**src/rtl/uart_frame_loader.sv**
```systemverilog
// Framed UART upload loader: parses a 4-byte little-endian word-count header,
// packs the payload bytes little-endian into words and writes them to RAM,
// and exposes a pollable status word on the data bus.
module uart_frame_loader #(
  parameter int unsigned WIDTH      = 32,
  parameter int unsigned BASEADDR   = 0,
  parameter int unsigned MAXWORDS   = 65535,
  parameter int unsigned TIMEOUT    = 100000,
  parameter logic [31:0] STATUSADDR = 32'h0006_4834
) (
  input  logic             clk,
  input  logic             rst,
  input  logic             bytevalid,
  input  logic [7:0]       bytedata,
  output logic             wram,
  output logic [WIDTH-1:0] ramaddress,
  output logic [WIDTH-1:0] wramdata,
  input  logic [31:0]      busaddr,
  output logic [31:0]      busdata,
  output logic             done,
  output logic             error
);

  localparam int unsigned CW = 17;
  localparam int unsigned TW = $clog2(TIMEOUT + 1);

  typedef enum logic [2:0] {
    S_IDLE,
    S_HEADER,
    S_DATA,
    S_DONE,
    S_ERR
  } state_t;

  state_t        state;
  state_t        state_next;
  logic [31:0]   shreg;
  logic [1:0]    bcnt;
  logic [CW-1:0] length;
  logic [CW-1:0] wordswritten;
  logic [TW-1:0] timer;

  logic [31:0]   word_c;
  logic [CW-1:0] ww_inc_c;
  logic          last_byte_c;
  logic          timed_out_c;
  logic          busy_c;

  // Byte being accepted completes the shift register; a byte always beats the timer.
  assign word_c      = {bytedata, shreg[31:8]};
  assign ww_inc_c    = wordswritten + CW'(1);
  assign last_byte_c = (bcnt == 2'd3);
  assign timed_out_c = !bytevalid && (timer == TW'(TIMEOUT - 1));
  assign busy_c      = (state == S_HEADER) || (state == S_DATA);

  // State register
  always_ff @(posedge clk or posedge rst) begin
    if (rst) state <= S_IDLE;
    else     state <= state_next;
  end

  // Next-state decode
  always_comb begin
    state_next = state;
    case (state)
      S_IDLE, S_DONE, S_ERR: begin
        if (bytevalid) state_next = S_HEADER;
      end
      S_HEADER: begin
        if (bytevalid && last_byte_c) begin
          if (word_c == 32'd0)                state_next = S_DONE;
          else if (word_c > 32'(MAXWORDS))    state_next = S_ERR;
          else                                state_next = S_DATA;
        end else if (timed_out_c) begin
          state_next = S_ERR;
        end
      end
      S_DATA: begin
        if (bytevalid && last_byte_c && (ww_inc_c == length)) state_next = S_DONE;
        else if (timed_out_c)                                state_next = S_ERR;
      end
      default: state_next = S_IDLE;
    endcase
  end

  // Datapath: byte packing, counters, idle timer and registered RAM/flag outputs
  always_ff @(posedge clk or posedge rst) begin
    if (rst) begin
      shreg        <= '0;
      bcnt         <= '0;
      length       <= '0;
      wordswritten <= '0;
      timer        <= '0;
      wram         <= 1'b0;
      ramaddress   <= '0;
      wramdata     <= '0;
      done         <= 1'b0;
      error        <= 1'b0;
    end else begin
      wram  <= 1'b0;
      done  <= (state_next == S_DONE);
      error <= (state_next == S_ERR);

      if (busy_c && !bytevalid) timer <= timer + TW'(1);
      else                      timer <= '0;

      if (bytevalid) begin
        shreg <= word_c;
        case (state)
          S_IDLE, S_DONE, S_ERR: begin
            bcnt         <= 2'd1;
            wordswritten <= '0;
          end
          S_HEADER: begin
            bcnt <= bcnt + 2'd1;
            if (last_byte_c) length <= CW'(word_c);
          end
          S_DATA: begin
            bcnt <= bcnt + 2'd1;
            if (last_byte_c) begin
              wram       <= 1'b1;
              ramaddress <= WIDTH'(BASEADDR) + WIDTH'(wordswritten);
              wramdata   <= WIDTH'(word_c);
              if (wordswritten != CW'(MAXWORDS)) wordswritten <= ww_inc_c;
            end
          end
          default: bcnt <= '0;
        endcase
      end
    end
  end

  // Status word decode
  always_comb begin
    busdata = '0;
    if (busaddr == STATUSADDR) busdata = {done, error, busy_c, 13'b0, wordswritten[15:0]};
  end

endmodule

```
**config.mk**
```make
export PLATFORM = ihp-sg13g2
export DESIGN_NAME = uart_frame_loader
export DESIGN_NICKNAME = d
export VERILOG_FILES = /design/src/rtl/uart_frame_loader.sv
export SDC_FILE = /design/constraint.sdc
export NUM_CORES = 1
export LEC_CHECK = 0
export BUFFER_PORTS_ARGS = -buffer_cell sg13g2_buf_2
export CAP_MARGIN = 25
export CORE_UTILIZATION = 60
export CTS_BUF_LIST = sg13g2_buf_16
export CTS_CLUSTER_SIZE = 4
export DETAILED_ROUTE_END_ITERATION = 8
export PLACE_DENSITY_LB_ADDON = 0.2
export SYNTH_ARGS = -nofsm -noshare
export SYNTH_HDL_FRONTEND = slang
export SYNTH_SLANG_ARGS = --single-unit
```
**constraint.sdc**
```tcl
create_clock -name clk -period 5.1 [get_ports clk]
set_clock_uncertainty 0.05 [all_clocks]
set_input_delay 0.51 -clock clk [delete_from_list [all_inputs] [get_ports clk]]
set_output_delay 0.51 -clock clk [all_outputs]
set_load 0.1 [all_outputs]
```
# Word level (Yosys, flattened, before mapping)
# Cells that the tools add are included.
# totals
reg_bits	140
in_bits	43
out_inout_bits	99
wordCells	58
# op_classes
add_sub_neg	3
order_cmp	1
n_eq_ne	13
mux	16
reduce_logical	14
# op_table
op	n
17-bit 2-to-1 mux	3
17-bit by 1-bit adder with 17-bit output, second input constant	2
17-bit case mux with 2 select lines	1
32-bit by 19-bit == test with 1-bit output, second input constant	1
32-bit by 16-bit greater-than comparator with 1-bit output, second input constant	1
32-bit logical NOT	1
32-bit 2-to-1 mux	1
3-bit 2-to-1 mux	6
17-bit == test	1
17-bit == test, second input constant	1
17-bit by 16-bit inequality test with 1-bit output, second input constant	1
3-bit by 2-bit == test with 1-bit output, second input constant	3
3-bit case mux with 3 select lines	1
3-bit == test, second input constant	2
3-bit AND reduction	2
1-bit logical AND	4
2-bit case mux with 2 select lines	1
4-bit AND reduction	1
3-bit by 1-bit == test with 1-bit output, second input constant	1
3-bit logical NOT	1
1-bit 2-to-1 mux	3
3-bit OR reduction	1
2-bit by 1-bit adder with 2-bit output, second input constant	1
2-bit == test, second input constant	1
other kinds (6)	6

# Longest topological paths before layout
# Gate-level depths: netlist (run 1).
# depth
depth_word	6
depth_mapped	11

# Worst setup path after synthesis (run 1)
# Ideal clock, no wire load.
# synth_timing
path_type	input to output
startpoint	input port busaddr[16]
endpoint	output port busdata[10]
arrival_ps	1636
required_time_ps	4540
path_slack_ps	2904
cell_stages	6
path_buffers	2
cell_sequence	nor4_1 -> nand4_1 -> nor4_1 -> buf_1 -> buf_1 -> and2_1
# synth_between
elab_chain_len	2
# synth_lines
element	line_no	source
start, declared	18	input logic [31:0] busaddr,
32-bit by 19-bit == test with 1-bit output	136	if (busaddr == STATUSADDR) busdata = {done, error, busy_c, 13'b0, wordswritten[15:0]};
32-bit 2-to-1 mux	136	
end, declared	19	output logic [31:0] busdata,
# Every way passes these cells.

# Worst setup path in the final report (run 1)
# layout_timing
startpoint	input port busaddr[27]
endpoint	output port busdata[15]
# Same word-level chain as after synthesis.

==> impl_results.html, run 1 <==
<table>
<tr><th>Metric</th><th>Value</th></tr>
<tr><th colspan="2">Placed design</th></tr>
<tr><td>Count of input and output buffers</td><td>113</td></tr>
<tr><td>Final estimated routing congestion in global placement</td><td>around 0.56</td></tr>
<tr><td>Placed cells</td><td>slightly above 700</td></tr>
<tr><td>Half-perimeter wire length after placement</td><td>approximately 16 mm</td></tr>
<tr><th colspan="2">Clock network</th></tr>
<tr><td>TritonCTS clock tree</td><td>built</td></tr>
<tr><td>Clock latency of the later-clocked register in the worst-skew pair</td><td>0.28 ns</td></tr>
<tr><td>CTS max path bufs</td><td>3</td></tr>
<tr><td>Post-CTS Setup Repair Bufs</td><td>0</td></tr>
<tr><td>H-tree lvl count</td><td>5</td></tr>
<tr><td>Sinks on Clock Net</td><td>about 130</td></tr>
<tr><td>Total CTS buffers</td><td>slightly below 50</td></tr>
<tr><td>Clock transition at the registers of the reported paths</td><td>about 0.020 ns</td></tr>
<tr><td>Post-cts gate resize count</td><td>0</td></tr>
<tr><td>Number of buffers inserted by hold repair at cts</td><td>0</td></tr>
<tr><td>Root Buffer Master</td><td>sg13g2_buf_16</td></tr>
<tr><th colspan="2">Floorplanning</th></tr>
<tr><td>Top-level port count</td><td>~140</td></tr>
<tr><td>Floorplan Core Area</td><td>~19000 um^2</td></tr>
<tr><td>Tap Cells</td><td>0</td></tr>
<tr><td>DIE AREA</td><td>around 30000 um^2</td></tr>
<tr><td>Row Count</td><td>36</td></tr>
<tr><td>Y dimension of the die</td><td>roughly 180 um</td></tr>
<tr><td>Die width</td><td>approximately 180 um</td></tr>
<tr><td>Initial core utilization</td><td>0.6206</td></tr>
<tr><th colspan="2">Final layout</th></tr>
<tr><td>Final Non-Filler Cells</td><td>roughly 760</td></tr>
<tr><td>Most common cell after layout, fill and taps aside</td><td>sg13g2_dfrbpq_1</td></tr>
<tr><td>Antenna diode count</td><td>0</td></tr>
<tr><td>Area growth from synthesis to layout</td><td>25.47%</td></tr>
<tr><td>Nets@finish</td><td>801</td></tr>
<tr><td>Top library cells by usage in the layout, fill and taps aside</td><td>131 x sg13g2_dfrbpq_1, 113 x sg13g2_buf_2, 96 x sg13g2_mux2_1</td></tr>
<tr><td>Layout cell share with drive strength beyond 1</td><td>0.2200</td></tr>
<tr><th colspan="2">Logic synthesis</th></tr>
<tr><td>Xor and xnor fraction of the mapped netlist area</td><td>0.03446</td></tr>
<tr><td>Count of unique library cells instantiated by Yosys</td><td>34</td></tr>
<tr><td>Synth Register Bits</td><td>approximately 130</td></tr>
<tr><td>Largest family of logic cells by synthesized area</td><td>simple AND/OR/NAND/NOR gates</td></tr>
<tr><td>Number of standard cells after synthesis</td><td>slightly below 600</td></tr>
<tr><td>Yosys warning count</td><td>1</td></tr>
<tr><td>Fraction of the mapped netlist area in simple logic gates</td><td>0.1512</td></tr>
<tr><td>Netlist area before placement</td><td>about 12000 um^2</td></tr>
<tr><td>Register area share after synthesis</td><td>0.5441</td></tr>
<tr><td>Portion of netlist area occupied by mux cells</td><td>0.1477</td></tr>
<tr><td>Avg Cell Area, Syn</td><td>between 15 and 20 um^2</td></tr>
<tr><td>Post-synthesis compound-gate area fraction</td><td>0.04552</td></tr>
<tr><th colspan="2">STA</th></tr>
<tr><td>Final setup violation count</td><td>0</td></tr>
<tr><td>Number of pins exceeding their max-slew limit in the final report</td><td>0</td></tr>
<tr><td>Final worst path period need</td><td>about 2.6 ns</td></tr>
<tr><td>Worst relative slew slack</td><td>0.7664</td></tr>
<tr><td>Aggregate negative setup slack</td><td>0 ns</td></tr>
<tr><td>Worst-Margin Slew</td><td>0.5857 ns</td></tr>
<tr><td>Final worst-path cycle share</td><td>0.5187</td></tr>
<tr><td>Hold Fails Final Rpt</td><td>0</td></tr>
<tr><td>Max-fanout violation count</td><td>1</td></tr>
<tr><td>RSZ-0062 raised after global routing</td><td>false</td></tr>
<tr><td>Max Clk Rate</td><td>378.0 MHz</td></tr>
<tr><th colspan="2">Critical path</th></tr>
<tr><td>Worst EP arrival</td><td>between 2 and 2.5 ns</td></tr>
<tr><td>WP data required</td><td>around 4.5 ns</td></tr>
<tr><td>Source of the critical timing path</td><td>busaddr[27]</td></tr>
<tr><td>Type of element launching the critical path</td><td>input port</td></tr>
<tr><td>Critical path type</td><td>in -&gt; out</td></tr>
<tr><td>Internal reg-to-reg setup slack</td><td>roughly 2.9 ns</td></tr>
<tr><td>Kind of end point of the critical path</td><td>output port</td></tr>
<tr><td>Launching point of the worst reg2reg path</td><td>wordswritten[3]</td></tr>
<tr><td>CP Max Fanout</td><td>8</td></tr>
<tr><th colspan="2">Job</th></tr>
<tr><td>Number of max-capacitance violations reported</td><td>0</td></tr>
<tr><th colspan="2">Power and ir drop</th></tr>
<tr><td>Pleak</td><td>0.4094 uW</td></tr>
<tr><td>Clock power frac</td><td>0.487</td></tr>
<tr><td>Share of total power consumed by net switching</td><td>0.1876</td></tr>
<tr><td>Total power per unit cell area</td><td>approximately 260 nW/um^2</td></tr>
<tr><td>Power spent charging and discharging nets</td><td>about 710 uW</td></tr>
<tr><td>Int Power</td><td>3073 uW</td></tr>
<tr><td>Sequential Power Share</td><td>0.427</td></tr>
<tr><td>Post-route total power</td><td>3783 uW</td></tr>
<tr><td>VDD IR max</td><td>approximately 3.4 mV</td></tr>
<tr><td>Logic pwr share</td><td>0.085</td></tr>
<tr><th colspan="2">Global routing</th></tr>
<tr><td>Largest net degree at the start of global routing</td><td>17</td></tr>
<tr><td>Aggregate global-route resource usage</td><td>0.09959</td></tr>
<tr><td>Wire length of the first global-routing pass</td><td>35.14 mm</td></tr>
<tr><td>Sum of overflow across all layers after global routing</td><td>0</td></tr>
<tr><td>Via count of the first global-routing pass</td><td>around 5000</td></tr>
<tr><td>Number of antenna violations at the first check in global routing</td><td>0</td></tr>
<tr><th colspan="2">Detailed routing</th></tr>
<tr><td>Via-to-Cell Ratio</td><td>6.383</td></tr>
<tr><td>Routed wire per std cell</td><td>about 29 um</td></tr>
<tr><td>Detailed-route via count</td><td>4845</td></tr>
<tr><td>Initial drt markers</td><td>just over 300</td></tr>
<tr><td>Post-route antenna net violation count</td><td>0</td></tr>
<tr><td>Drc violations</td><td>0</td></tr>
<tr><td>Drt first pass iters</td><td>5</td></tr>
<tr><td>Total Wirelength</td><td>roughly 22 mm</td></tr>
<tr><th colspan="2">Status</th></tr>
<tr><td>Violations in the final reports</td><td>fanout limit</td></tr>
<tr><td>Result of the run</td><td>complete, but fails checks</td></tr>
<tr><th colspan="2">Hold path</th></tr>
<tr><td>Worst min-delay path startpoint</td><td>ramaddress[3]</td></tr>
<tr><td>Path class of the lowest-slack min-delay path</td><td>reg -&gt; reg</td></tr>
</table>
cells by family after synthesis:
kind of cell              after synthesis
AOI/OAI and AO/OA                      57
xor gates and xnor gates               28
buffers and inverters                  93
DFF                                   131
muxes                                  96
other                                   1
and+or+nand+nor                       188
through the flow:
| step | cell area, um^2 | setup slack (ns) | util | hold slack [ns] |
|---|---|---|---|---|
| floorplan | 11990 | 2.093 | - | 0.2309 |
| global placement | 12560 | 2.569 | 0.6608 | 0.2460 |
| detailed placement | 12560 | 2.479 | 0.6608 | 0.2585 |
| CTS | 14800 | 2.459 | 0.7786 | 0.2648 |
| global route | 14800 | 2.299 | 0.7786 | 0.2688 |
| finish | 14800 | 2.455 | 0.7786 | 0.2613 |
final timing paths:
kind,end,depth (start not counted)
hold / removal,ramaddress[3],1
setup / recovery,busdata[15],8
max in group asynchronous,wordswritten[5],7
min in group asynchronous,timer[11],2
hold reg to reg,ramaddress[3],1
setup reg to reg,wordswritten[3],8
Yosys cell counts (all sizes together):
cell type | n | area share
a21o | 1 | 0.0011
a21oi | 12 | 0.0092
a221oi | 2 | 0.0025
a22oi | 3 | 0.0028
and2 | 25 | 0.019
and3 | 5 | 0.0054
and4 | 8 | 0.0098
buf | 75 | 0.068
dfrbpq | 131 | 0.54
inv | 18 | 0.0083
mux2 | 96 | 0.15
nand2 | 22 | 0.014
nand2b | 14 | 0.011
nand3 | 15 | 0.012
nand3b | 5 | 0.0054
nand4 | 15 | 0.014
nor2 | 37 | 0.023
nor2b | 6 | 0.0046
nor3 | 9 | 0.0069
nor4 | 22 | 0.022
o21ai | 39 | 0.030
or2 | 4 | 0.0032
or4 | 1 | 0.0012
tielo | 1 | 0.00062
xnor2 | 18 | 0.022
xor2 | 10 | 0.012
area by class of cell:
| cell class | count | area (um^2) |
|---|---|---|
| repair buffers | 161 | 1374 |
| clock inverters | 3 | 16.33 |
| tie cells | 28 | 203.2 |
| multi-input cells | 369 | 4469 |
| flip-flops and latches | 131 | 6418 |
| fillers | 665 | 4208 |
| clock buffers | 49 | 2223 |
| inverters | 18 | 97.98 |
power groups by stage:
stage	sequential, uW	combinational (uW)	clock (uW)
floorplan	1620	257	0
CTS	1620	319	1850
global placement	1620	306	0
detailed placement	1620	315	0
finish	1620	323	1840
global route	1630	351	1910
worst max-delay path: stages:
cell	delay [ns]
sg13g2_buf_2	0.06
sg13g2_nor4_1	0.18
sg13g2_nand4_1	0.14
sg13g2_nor4_1	0.40
sg13g2_buf_1	0.26
sg13g2_buf_1	0.19
sg13g2_and2_1	0.13
sg13g2_buf_2	0.22
routing by layer:
metal | global-route usage | wire length, um | up-vias
Metal4 | 0.001327 | 954 | 9
Metal5 | 0 | 39 | -
Metal1 | - | - | 2444
Metal3 | 0.1435 | 9160 | 171
Metal2 | 0.2682 | 12030 | 2221
state kept, by name, indices dropped and copies added (netlist names), 2 cells and up:
register,flops
ramaddress,17
wordswritten,17
length,17
timer,17
state,2
wramdata,32
bcnt,2
shreg,24
No activity file was read; power rests on OpenSTA's default activity.
==> run 2, diff against run 1 <==
ABC_AREA = 1   (was not set)
CORE_UTILIZATION = 55   (was 60)
clock period = 2.6 ns   (was 5.1 ns; I/O delays follow)
==> run 2 against run 1 <==
Compared with the run above: register-to-register slack lost 2.6 ns; core utilization shrank 4.5 points; the run still ends with fanout limit unresolved; largest power group is now registers; combinational power grew to 6.7 times the previous value; sequential share of layout area grew 0.21 points.
==> impl_results.html, run 2 <==
<table>
<tr><th>Metric</th><th>Value</th></tr>
<tr><th colspan="2">Logic synthesis</th></tr>
<tr><td>Most common cell in the synthesized netlist</td><td>sg13g2_dfrbpq_1</td></tr>
<tr><td>Yosys warning count</td><td>1</td></tr>
<tr><td>Count of unique library cells instantiated by Yosys</td><td>31</td></tr>
<tr><td>Avg Cell Area, Syn</td><td>approximately 16 um^2</td></tr>
<tr><td>Synth Register Bits</td><td>between 100 and 150</td></tr>
<tr><td>Post-synth top area share</td><td>0.5640</td></tr>
<tr><td>Synth top cells by count</td><td>131 x sg13g2_dfrbpq_1, 99 x sg13g2_nand2_1, 94 x sg13g2_inv_1</td></tr>
<tr><td>Largest area contributor in the netlist</td><td>sg13g2_dfrbpq_1</td></tr>
<tr><td>Register area share after synthesis</td><td>0.5640</td></tr>
<tr><td>Most frequently used flop master after synthesis</td><td>sg13g2_dfrbpq_1</td></tr>
<tr><td>Number of standard cells after synthesis</td><td>718</td></tr>
<tr><td>Netlist area before placement</td><td>between 10000 and 15000 um^2</td></tr>
<tr><td>Leading cell types by total area after synthesis</td><td>sg13g2_dfrbpq_1 56%, sg13g2_nand2_1 6.3%, sg13g2_nor2_1 5.2%, sg13g2_inv_1 4.5%, sg13g2_o21ai_1 4.5%</td></tr>
<tr><th colspan="2">Placed design</th></tr>
<tr><td>Count of input and output buffers</td><td>113</td></tr>
<tr><td>Half-perimeter wire length after placement</td><td>17.22 mm</td></tr>
<tr><td>Final estimated routing congestion in global placement</td><td>0.5121</td></tr>
<tr><td>Placed cells</td><td>between 800 and 900</td></tr>
<tr><th colspan="2">Power and ir drop</th></tr>
<tr><td>Clock power frac</td><td>0.383</td></tr>
<tr><td>Share of total power consumed by net switching</td><td>0.2997</td></tr>
<tr><td>Sequential Power Share</td><td>0.387</td></tr>
<tr><td>VDD IR max</td><td>between 9 and 10 mV</td></tr>
<tr><td>Pleak</td><td>roughly 0.46 uW</td></tr>
<tr><td>Total power per unit cell area</td><td>~640 nW/um^2</td></tr>
<tr><td>Power spent charging and discharging nets</td><td>around 2800 uW</td></tr>
<tr><td>Logic pwr share</td><td>0.230</td></tr>
<tr><td>Int Power</td><td>approximately 6600 uW</td></tr>
<tr><th colspan="2">STA</th></tr>
<tr><td>Aggregate negative setup slack</td><td>0 ns</td></tr>
<tr><td>Final worst path period need</td><td>about 2.3 ns</td></tr>
<tr><td>Hold Fails Final Rpt</td><td>0</td></tr>
<tr><td>RSZ-0062 raised after global routing</td><td>false</td></tr>
<tr><td>Max Clk Rate</td><td>roughly 430 MHz</td></tr>
<tr><td>Final worst-path cycle share</td><td>0.8934</td></tr>
<tr><td>Max-fanout violation count</td><td>1</td></tr>
<tr><td>Final setup violation count</td><td>0</td></tr>
<tr><td>Number of pins exceeding their max-slew limit in the final report</td><td>0</td></tr>
<tr><td>Worst relative slew slack</td><td>0.7835</td></tr>
<tr><td>Worst-Margin Slew</td><td>~0.54 ns</td></tr>
<tr><td>Worst slack on hold paths</td><td>roughly 0.11 ns</td></tr>
<tr><th colspan="2">Detailed routing</th></tr>
<tr><td>Initial drt markers</td><td>304</td></tr>
<tr><td>Via-to-Cell Ratio</td><td>slightly below 6</td></tr>
<tr><td>Drc violations</td><td>0</td></tr>
<tr><td>Total Wirelength</td><td>approximately 23 mm</td></tr>
<tr><td>Metal3 WL</td><td>9.311 mm</td></tr>
<tr><td>Post-route antenna net violation count</td><td>0</td></tr>
<tr><td>Post-route Metal2 wirelength</td><td>between 10 and 15 mm</td></tr>
<tr><td>Detailed-route via count</td><td>5302</td></tr>
<tr><td>Metal4 layer wire length in the routed design</td><td>between 600 and 700 um</td></tr>
<tr><td>Drt first pass iters</td><td>4</td></tr>
<tr><td>Routed wire per std cell</td><td>~25 um</td></tr>
<tr><th colspan="2">Final layout</th></tr>
<tr><td>Register with the most flip-flops</td><td>wramdata</td></tr>
<tr><td>Largest register FFs</td><td>32</td></tr>
<tr><td>Final Non-Filler Cells</td><td>just over 900</td></tr>
<tr><td>Area growth from synthesis to layout</td><td>29.43%</td></tr>
<tr><td>Nets@finish</td><td>956</td></tr>
<tr><td>Top library cells by usage in the layout, fill and taps aside</td><td>131 x sg13g2_dfrbpq_1, 113 x sg13g2_buf_2, 99 x sg13g2_nand2_1</td></tr>
<tr><td>Number of fill cells</td><td>between 800 and 900</td></tr>
<tr><td>Layout cell share with drive strength beyond 1</td><td>0.2112</td></tr>
<tr><td>Registers with the most flip-flops</td><td>wramdata x32, shreg x24</td></tr>
<tr><td>Antenna diode count</td><td>0</td></tr>
<tr><td>Most common cell after layout, fill and taps aside</td><td>sg13g2_dfrbpq_1</td></tr>
<tr><th colspan="2">Critical path</th></tr>
<tr><td>Count of cells along the worst register-to-register path</td><td>15</td></tr>
<tr><td>Kind of end point of the critical path</td><td>flip-flop</td></tr>
<tr><td>CP Max Fanout</td><td>8</td></tr>
<tr><td>Crit path capture</td><td>wordswritten[10]</td></tr>
<tr><td>Type of element launching the critical path</td><td>flip-flop</td></tr>
<tr><td>Internal reg-to-reg setup slack</td><td>roughly 0.28 ns</td></tr>
<tr><td>Highest cell delay on the worst timing path</td><td>0.27 ns</td></tr>
<tr><td>Slowest cell on the critical path</td><td>sg13g2_dfrbpq_1</td></tr>
<tr><td>Worst EP arrival</td><td>~2.4 ns</td></tr>
<tr><td>Launching point of the worst reg2reg path</td><td>wordswritten[0]</td></tr>
<tr><td>Critical R2R Capture</td><td>wordswritten[10]</td></tr>
<tr><td>Worst path cell trace</td><td>nand2_2 &gt; nor3_2 &gt; nand3_1 &gt; nor3_2 &gt; nand3_1 &gt; nor3_2 &gt; nand3_1 &gt; nor2_2 &gt; nand3_1 &gt; nand2_2 &gt; a21oi_2 &gt; inv_8 &gt; buf_1 &gt; nand2_2 &gt; o21ai_1</td></tr>
<tr><td>Source of the critical timing path</td><td>wordswritten[0]</td></tr>
<tr><td>Critical path type</td><td>reg -&gt; reg</td></tr>
<tr><td>WP data required</td><td>roughly 2.7 ns</td></tr>
<tr><td>Most used cell, CP</td><td>sg13g2_nand3_1</td></tr>
<tr><th colspan="2">Floorplanning</th></tr>
<tr><td>Row Count</td><td>37</td></tr>
<tr><td>Die width</td><td>around 180 um</td></tr>
<tr><td>Initial core utilization</td><td>0.5669</td></tr>
<tr><td>Floorplan Core Area</td><td>about 20000 um^2</td></tr>
<tr><td>Y dimension of the die</td><td>~180 um</td></tr>
<tr><td>Tap Cells</td><td>0</td></tr>
<tr><td>Top-level port count</td><td>142</td></tr>
<tr><td>DIE AREA</td><td>~32000 um^2</td></tr>
<tr><th colspan="2">Job</th></tr>
<tr><td>Number of max-capacitance violations reported</td><td>0</td></tr>
<tr><th colspan="2">Global routing</th></tr>
<tr><td>Aggregate global-route resource usage</td><td>0.09647</td></tr>
<tr><td>Via count of the first global-routing pass</td><td>between 5000 and 6000</td></tr>
<tr><td>Wire length of the first global-routing pass</td><td>~36 mm</td></tr>
<tr><td>Largest net degree at the start of global routing</td><td>17</td></tr>
<tr><td>Sum of overflow across all layers after global routing</td><td>0</td></tr>
<tr><td>Number of antenna violations at the first check in global routing</td><td>0</td></tr>
<tr><th colspan="2">Clock network</th></tr>
<tr><td>H-tree lvl count</td><td>5</td></tr>
<tr><td>Post-cts gate resize count</td><td>0</td></tr>
<tr><td>Clock transition at the registers of the reported paths</td><td>roughly 0.02 ns</td></tr>
<tr><td>Total CTS buffers</td><td>49</td></tr>
<tr><td>Root Buffer Master</td><td>sg13g2_buf_16</td></tr>
<tr><td>CTS max path bufs</td><td>3</td></tr>
<tr><td>Clock latency of the later-clocked register in the worst-skew pair</td><td>0.28 ns</td></tr>
<tr><td>TritonCTS clock tree</td><td>built</td></tr>
<tr><td>Sinks on Clock Net</td><td>around 130</td></tr>
<tr><th colspan="2">Status</th></tr>
<tr><td>Violations in the final reports</td><td>fanout limit</td></tr>
<tr><td>Result of the run</td><td>complete, but fails checks</td></tr>
<tr><th colspan="2">Hold path</th></tr>
<tr><td>Worst min-delay path startpoint</td><td>bytedata[4]</td></tr>
<tr><td>Path class of the lowest-slack min-delay path</td><td>in -&gt; reg</td></tr>
</table>
-- run 2: cell count changes in the layout (fill, tap and decap cells not counted), moves of 25 or more --
cell / previous run / this run
sg13g2_and2_1: 25 / 0
sg13g2_mux2_1: 96 / 0
sg13g2_inv_1: 21 / 96
sg13g2_a21oi_1: 12 / 37
sg13g2_nor2_1: 36 / 81
sg13g2_nand2_1: 22 / 99
-- run 2: worst max-delay path, delay by kind of cell (launching register included) --
| kind | cells | cell delay [ns] |
|---|---|---|
| AND/OR/NAND/NOR | 11 | 1.46 |
| AO/OA/AOI/OAI | 2 | 0.16 |
| buffers and inverters | 2 | 0.24 |
| flip-flops | 1 | 0.27 |
-- run 2: kinds of logic after synthesis --
logic type | share of synthesized area
and+or+nand+nor | 0.2218
buffers and inverters | 0.09726
DFF | 0.5640
AOI/OAI and AO/OA | 0.09593
xor gates and xnor gates | 0.02041
other | 0.0006378
-- run 2: cell type report --
cell class,instances,area [um^2],area share
sequential,131,6418,0.4357
tie,28,203.2,0.01380
clock buffer,49,2223,0.1509
multi-input combinational,431,3848,0.2613
clock inverter,3,16.33,0.001109
inverter,96,538.9,0.03659
timing repair buffer,176,1482,0.1006
-- run 2: how the worst min path moves through the flow --
stage | to | cells after the start
after floorplan | timer[0] | 1
after global placement | timer[0] | 1
after detailed placement | timer[0] | 1
after CTS | shreg[28] | 3
after global routing | shreg[28] | 3
final | shreg[28] | 3
-- run 2: what timing repair did --
item | 4_1_cts | 5_1_grt
setup buffers | 0 | 2
hold endpoints to repair | 0 | 0
hold buffers | 0 | 0
setup endpoints to repair | 0 | 9
-- run 2: metrics by stage --
| step | setup WS (ns) | power (uW) | utilization | instance area, um^2 |
|---|---|---|---|---|
| after global placement | 0.4534 | 5801 | 0.6215 | 12480 |
| final | 0.2772 | 9452 | 0.7338 | 14730 |
| after global routing | 0.008671 | 9734 | 0.7338 | 14730 |
| after detailed placement | 0.3227 | 5840 | 0.6215 | 12480 |
| after CTS | 0.2402 | 9489 | 0.7331 | 14710 |
| after floorplan | 0.7120 | 5399 | - | 11580 |
-- run 2: power by group through the flow --
stage | clock, uW | sequential (uW) | combinational, uW
6_report | 3620 | 3660 | 2170
3_3_place_gp | 0 | 3660 | 2140
3_5_place_dp | 0 | 3670 | 2170
2_1_floorplan | 0 | 4800 | 598
4_1_cts | 3640 | 3660 | 2180
5_1_grt | 3740 | 3710 | 2290
-- run 2: routing by layer --
layer   track usage  share of wire
Metal5            0         0.0021
Metal4            0          0.028
Metal2       0.2583           0.56
Metal3       0.1402           0.41
==> run 3, diff against run 2 <==
MAX_ROUTING_LAYER = Metal4   (was not set)
==> run 3 against run 2 <==
Compared with the run above: the run still ends with fanout limit unresolved; maximum frequency is 1.1% lower; cell count is the same; sequential share of layout area unchanged; sequential cell count is the same; via count up 0.77%; wire length stayed put; largest cell class unchanged.
==> impl_results.html, run 3 (synthesis results as in run 2) <==
<table>
<tr><th>Metric</th><th>Value</th></tr>
<tr><th colspan="2">Status</th></tr>
<tr><td>Result of the run</td><td>complete, but fails checks</td></tr>
<tr><td>Violations in the final reports</td><td>fanout limit</td></tr>
<tr><th colspan="2">Placed design</th></tr>
<tr><td>Placed cells</td><td>860</td></tr>
<tr><td>Half-perimeter wire length after placement</td><td>approximately 17 mm</td></tr>
<tr><td>Final estimated routing congestion in global placement</td><td>roughly 0.64</td></tr>
<tr><td>Count of input and output buffers</td><td>between 100 and 150</td></tr>
<tr><th colspan="2">Hold path</th></tr>
<tr><td>Path class of the lowest-slack min-delay path</td><td>in -&gt; reg</td></tr>
<tr><th colspan="2">Power and ir drop</th></tr>
<tr><td>Total power per unit cell area</td><td>around 640 nW/um^2</td></tr>
<tr><td>Pleak</td><td>between 0.4 and 0.5 uW</td></tr>
<tr><td>VDD IR max</td><td>~10 mV</td></tr>
<tr><th colspan="2">STA</th></tr>
<tr><td>Final setup violation count</td><td>0</td></tr>
<tr><td>Final worst-path cycle share</td><td>0.9031</td></tr>
<tr><td>Number of pins exceeding their max-slew limit in the final report</td><td>0</td></tr>
<tr><td>Final worst path period need</td><td>2.348 ns</td></tr>
<tr><td>Worst-Margin Slew</td><td>around 0.50 ns</td></tr>
<tr><td>Max-fanout violation count</td><td>1</td></tr>
<tr><td>RSZ-0062 raised after global routing</td><td>false</td></tr>
<tr><td>Hold Fails Final Rpt</td><td>0</td></tr>
<tr><td>Worst relative slew slack</td><td>0.8007</td></tr>
<tr><td>Aggregate negative setup slack</td><td>0 ns</td></tr>
<tr><td>Max Clk Rate</td><td>425.9 MHz</td></tr>
<tr><th colspan="2">Floorplanning</th></tr>
<tr><td>Y dimension of the die</td><td>178.8 um</td></tr>
<tr><td>Initial core utilization</td><td>0.5669</td></tr>
<tr><td>Row Count</td><td>37</td></tr>
<tr><td>Top-level port count</td><td>142</td></tr>
<tr><td>Die width</td><td>between 150 and 200 um</td></tr>
<tr><td>Tap Cells</td><td>0</td></tr>
<tr><td>Floorplan Core Area</td><td>between 20000 and 25000 um^2</td></tr>
<tr><td>DIE AREA</td><td>between 30000 and 40000 um^2</td></tr>
<tr><th colspan="2">Detailed routing</th></tr>
<tr><td>Post-route Metal2 wirelength</td><td>12.66 mm</td></tr>
<tr><td>Routed wire per std cell</td><td>~25 um</td></tr>
<tr><td>Drc violations</td><td>0</td></tr>
<tr><td>Metal3 WL</td><td>~9.4 mm</td></tr>
<tr><td>Drt first pass iters</td><td>4</td></tr>
<tr><td>Total Wirelength</td><td>22.74 mm</td></tr>
<tr><td>Post-route antenna net violation count</td><td>0</td></tr>
<tr><td>Initial drt markers</td><td>280</td></tr>
<tr><td>Metal4 layer wire length in the routed design</td><td>634 um</td></tr>
<tr><td>Via-to-Cell Ratio</td><td>5.846</td></tr>
<tr><td>Detailed-route via count</td><td>roughly 5300</td></tr>
<tr><th colspan="2">Global routing</th></tr>
<tr><td>Largest net degree at the start of global routing</td><td>17</td></tr>
<tr><td>Wire length of the first global-routing pass</td><td>between 30 and 40 mm</td></tr>
<tr><td>Number of antenna violations at the first check in global routing</td><td>0</td></tr>
<tr><td>Sum of overflow across all layers after global routing</td><td>0</td></tr>
<tr><td>Via count of the first global-routing pass</td><td>~5500</td></tr>
<tr><td>Aggregate global-route resource usage</td><td>0.1335</td></tr>
<tr><th colspan="2">Critical path</th></tr>
<tr><td>Worst path cell trace</td><td>nand2_2 &gt; nor3_2 &gt; nand3_1 &gt; nor3_2 &gt; nand3_1 &gt; nor3_2 &gt; nand3_1 &gt; nor2_2 &gt; nand3_1 &gt; nand2_2 &gt; a21oi_2 &gt; inv_8 &gt; buf_1 &gt; nand2_2 &gt; o21ai_1</td></tr>
<tr><td>Critical path type</td><td>reg -&gt; reg</td></tr>
<tr><td>Worst EP arrival</td><td>roughly 2.4 ns</td></tr>
<tr><td>Worst path top cell family by delay</td><td>simple AND/OR/NAND/NOR gates</td></tr>
<tr><td>Buffers plus inverters on the worst setup path</td><td>2</td></tr>
<tr><td>WP data required</td><td>around 2.7 ns</td></tr>
<tr><td>Type of element launching the critical path</td><td>flip-flop</td></tr>
<tr><td>Slowest cell on the critical path</td><td>sg13g2_dfrbpq_1</td></tr>
<tr><td>Most used cell, CP</td><td>sg13g2_nand3_1</td></tr>
<tr><td>CP Max Fanout</td><td>8</td></tr>
<tr><td>Kind of end point of the critical path</td><td>flip-flop</td></tr>
<tr><td>Highest cell delay on the worst timing path</td><td>approximately 0.27 ns</td></tr>
<tr><th colspan="2">Job</th></tr>
<tr><td>Number of max-capacitance violations reported</td><td>0</td></tr>
<tr><th colspan="2">Final layout</th></tr>
<tr><td>Largest register FFs</td><td>32</td></tr>
<tr><td>Registers with the most flip-flops</td><td>wramdata x32, shreg x24</td></tr>
<tr><td>Final Non-Filler Cells</td><td>between 900 and 1000</td></tr>
<tr><td>Top library cells by usage in the layout, fill and taps aside</td><td>131 x sg13g2_dfrbpq_1, 113 x sg13g2_buf_2, 99 x sg13g2_nand2_1</td></tr>
<tr><td>Register with the most flip-flops</td><td>wramdata</td></tr>
<tr><td>Most common cell after layout, fill and taps aside</td><td>sg13g2_dfrbpq_1</td></tr>
<tr><td>Nets@finish</td><td>around 960</td></tr>
<tr><td>Area growth from synthesis to layout</td><td>29.43%</td></tr>
<tr><td>Number of fill cells</td><td>860</td></tr>
<tr><td>Layout cell share with drive strength beyond 1</td><td>0.2112</td></tr>
<tr><td>Antenna diode count</td><td>0</td></tr>
<tr><th colspan="2">Clock network</th></tr>
<tr><td>Sinks on Clock Net</td><td>roughly 130</td></tr>
<tr><td>Root Buffer Master</td><td>sg13g2_buf_16</td></tr>
<tr><td>H-tree lvl count</td><td>5</td></tr>
<tr><td>CTS max path bufs</td><td>3</td></tr>
<tr><td>Total CTS buffers</td><td>between 40 and 50</td></tr>
<tr><td>TritonCTS clock tree</td><td>built</td></tr>
<tr><td>Clock transition at the registers of the reported paths</td><td>~0.020 ns</td></tr>
<tr><td>Clock latency of the later-clocked register in the worst-skew pair</td><td>about 0.29 ns</td></tr>
</table>
run 3: cell counts in the layout (fill, tap and decap cells not counted):
Identical to the previous run, type by type.
run 3: final cells by class:
cell class / instances / area, um^2 / area share
clock buffer: 49 / 2223 / 0.1509
tie: 28 / 203.2 / 0.01380
inverter: 96 / 538.9 / 0.03659
timing repair buffer: 176 / 1482 / 0.1006
multi-input combinational: 431 / 3848 / 0.2613
sequential: 131 / 6418 / 0.4357
clock inverter: 3 / 16.33 / 0.001109
run 3: metrics by stage:
step | setup WS (ns) | cell area, um^2 | hold WS (ns) | total power, uW | util
2_1_floorplan | 0.7120 | 11580 | 0.1963 | 5399 | -
3_3_place_gp | 0.4534 | 12480 | 0.2074 | 5801 | 0.6215
3_5_place_dp | 0.3227 | 12480 | 0.2129 | 5840 | 0.6215
4_1_cts | 0.2402 | 14710 | 0.08143 | 9489 | 0.7331
5_1_grt | 0.008151 | 14730 | 0.07086 | 9733 | 0.7338
6_report | 0.2519 | 14730 | 0.1048 | 9448 | 0.7338
run 3: final timing paths:
path                                    end  slack, ns  cells after the start       startpoint
setup / recovery           wordswritten[10]       0.25                     15  wordswritten[0]
hold / removal                    shreg[28]       0.10                      3      bytedata[4]
setup reg to reg           wordswritten[10]       0.25                     15  wordswritten[0]
hold reg to reg                    timer[0]       0.22                      1         timer[0]
max in group asynchronous      wramdata[16]       1.55                      5              rst
min in group asynchronous         length[7]       0.36                      3              rst
run 3: timing repair:
item                       in CTS  in global routing
hold buffers                    0                  0
gates resized for setup         0                  0
setup buffers                   0                  2
setup endpoints to repair       0                  9
run 3: report_power, final:
| part | total, uW | switching, uW | internal [uW] |
|---|---|---|---|
| sequential | 3660 | 207 | 3450 |
| clock | 3620 | 892 | 2730 |
| combinational | 2170 | 1730 | 442 |
run 3: worst min-delay path: stages:
cell            delay [ns]
sg13g2_buf_2          0.06
sg13g2_nand2_1        0.04
sg13g2_o21ai_1        0.04
run 3: metal layers:
layer   track usage  part of all wire  vias up
Metal1            -                 -     2776
Metal5            -                 0        -
Metal3       0.1399              0.42      124
Metal4            0             0.028        0
Metal2       0.2589              0.56     2443
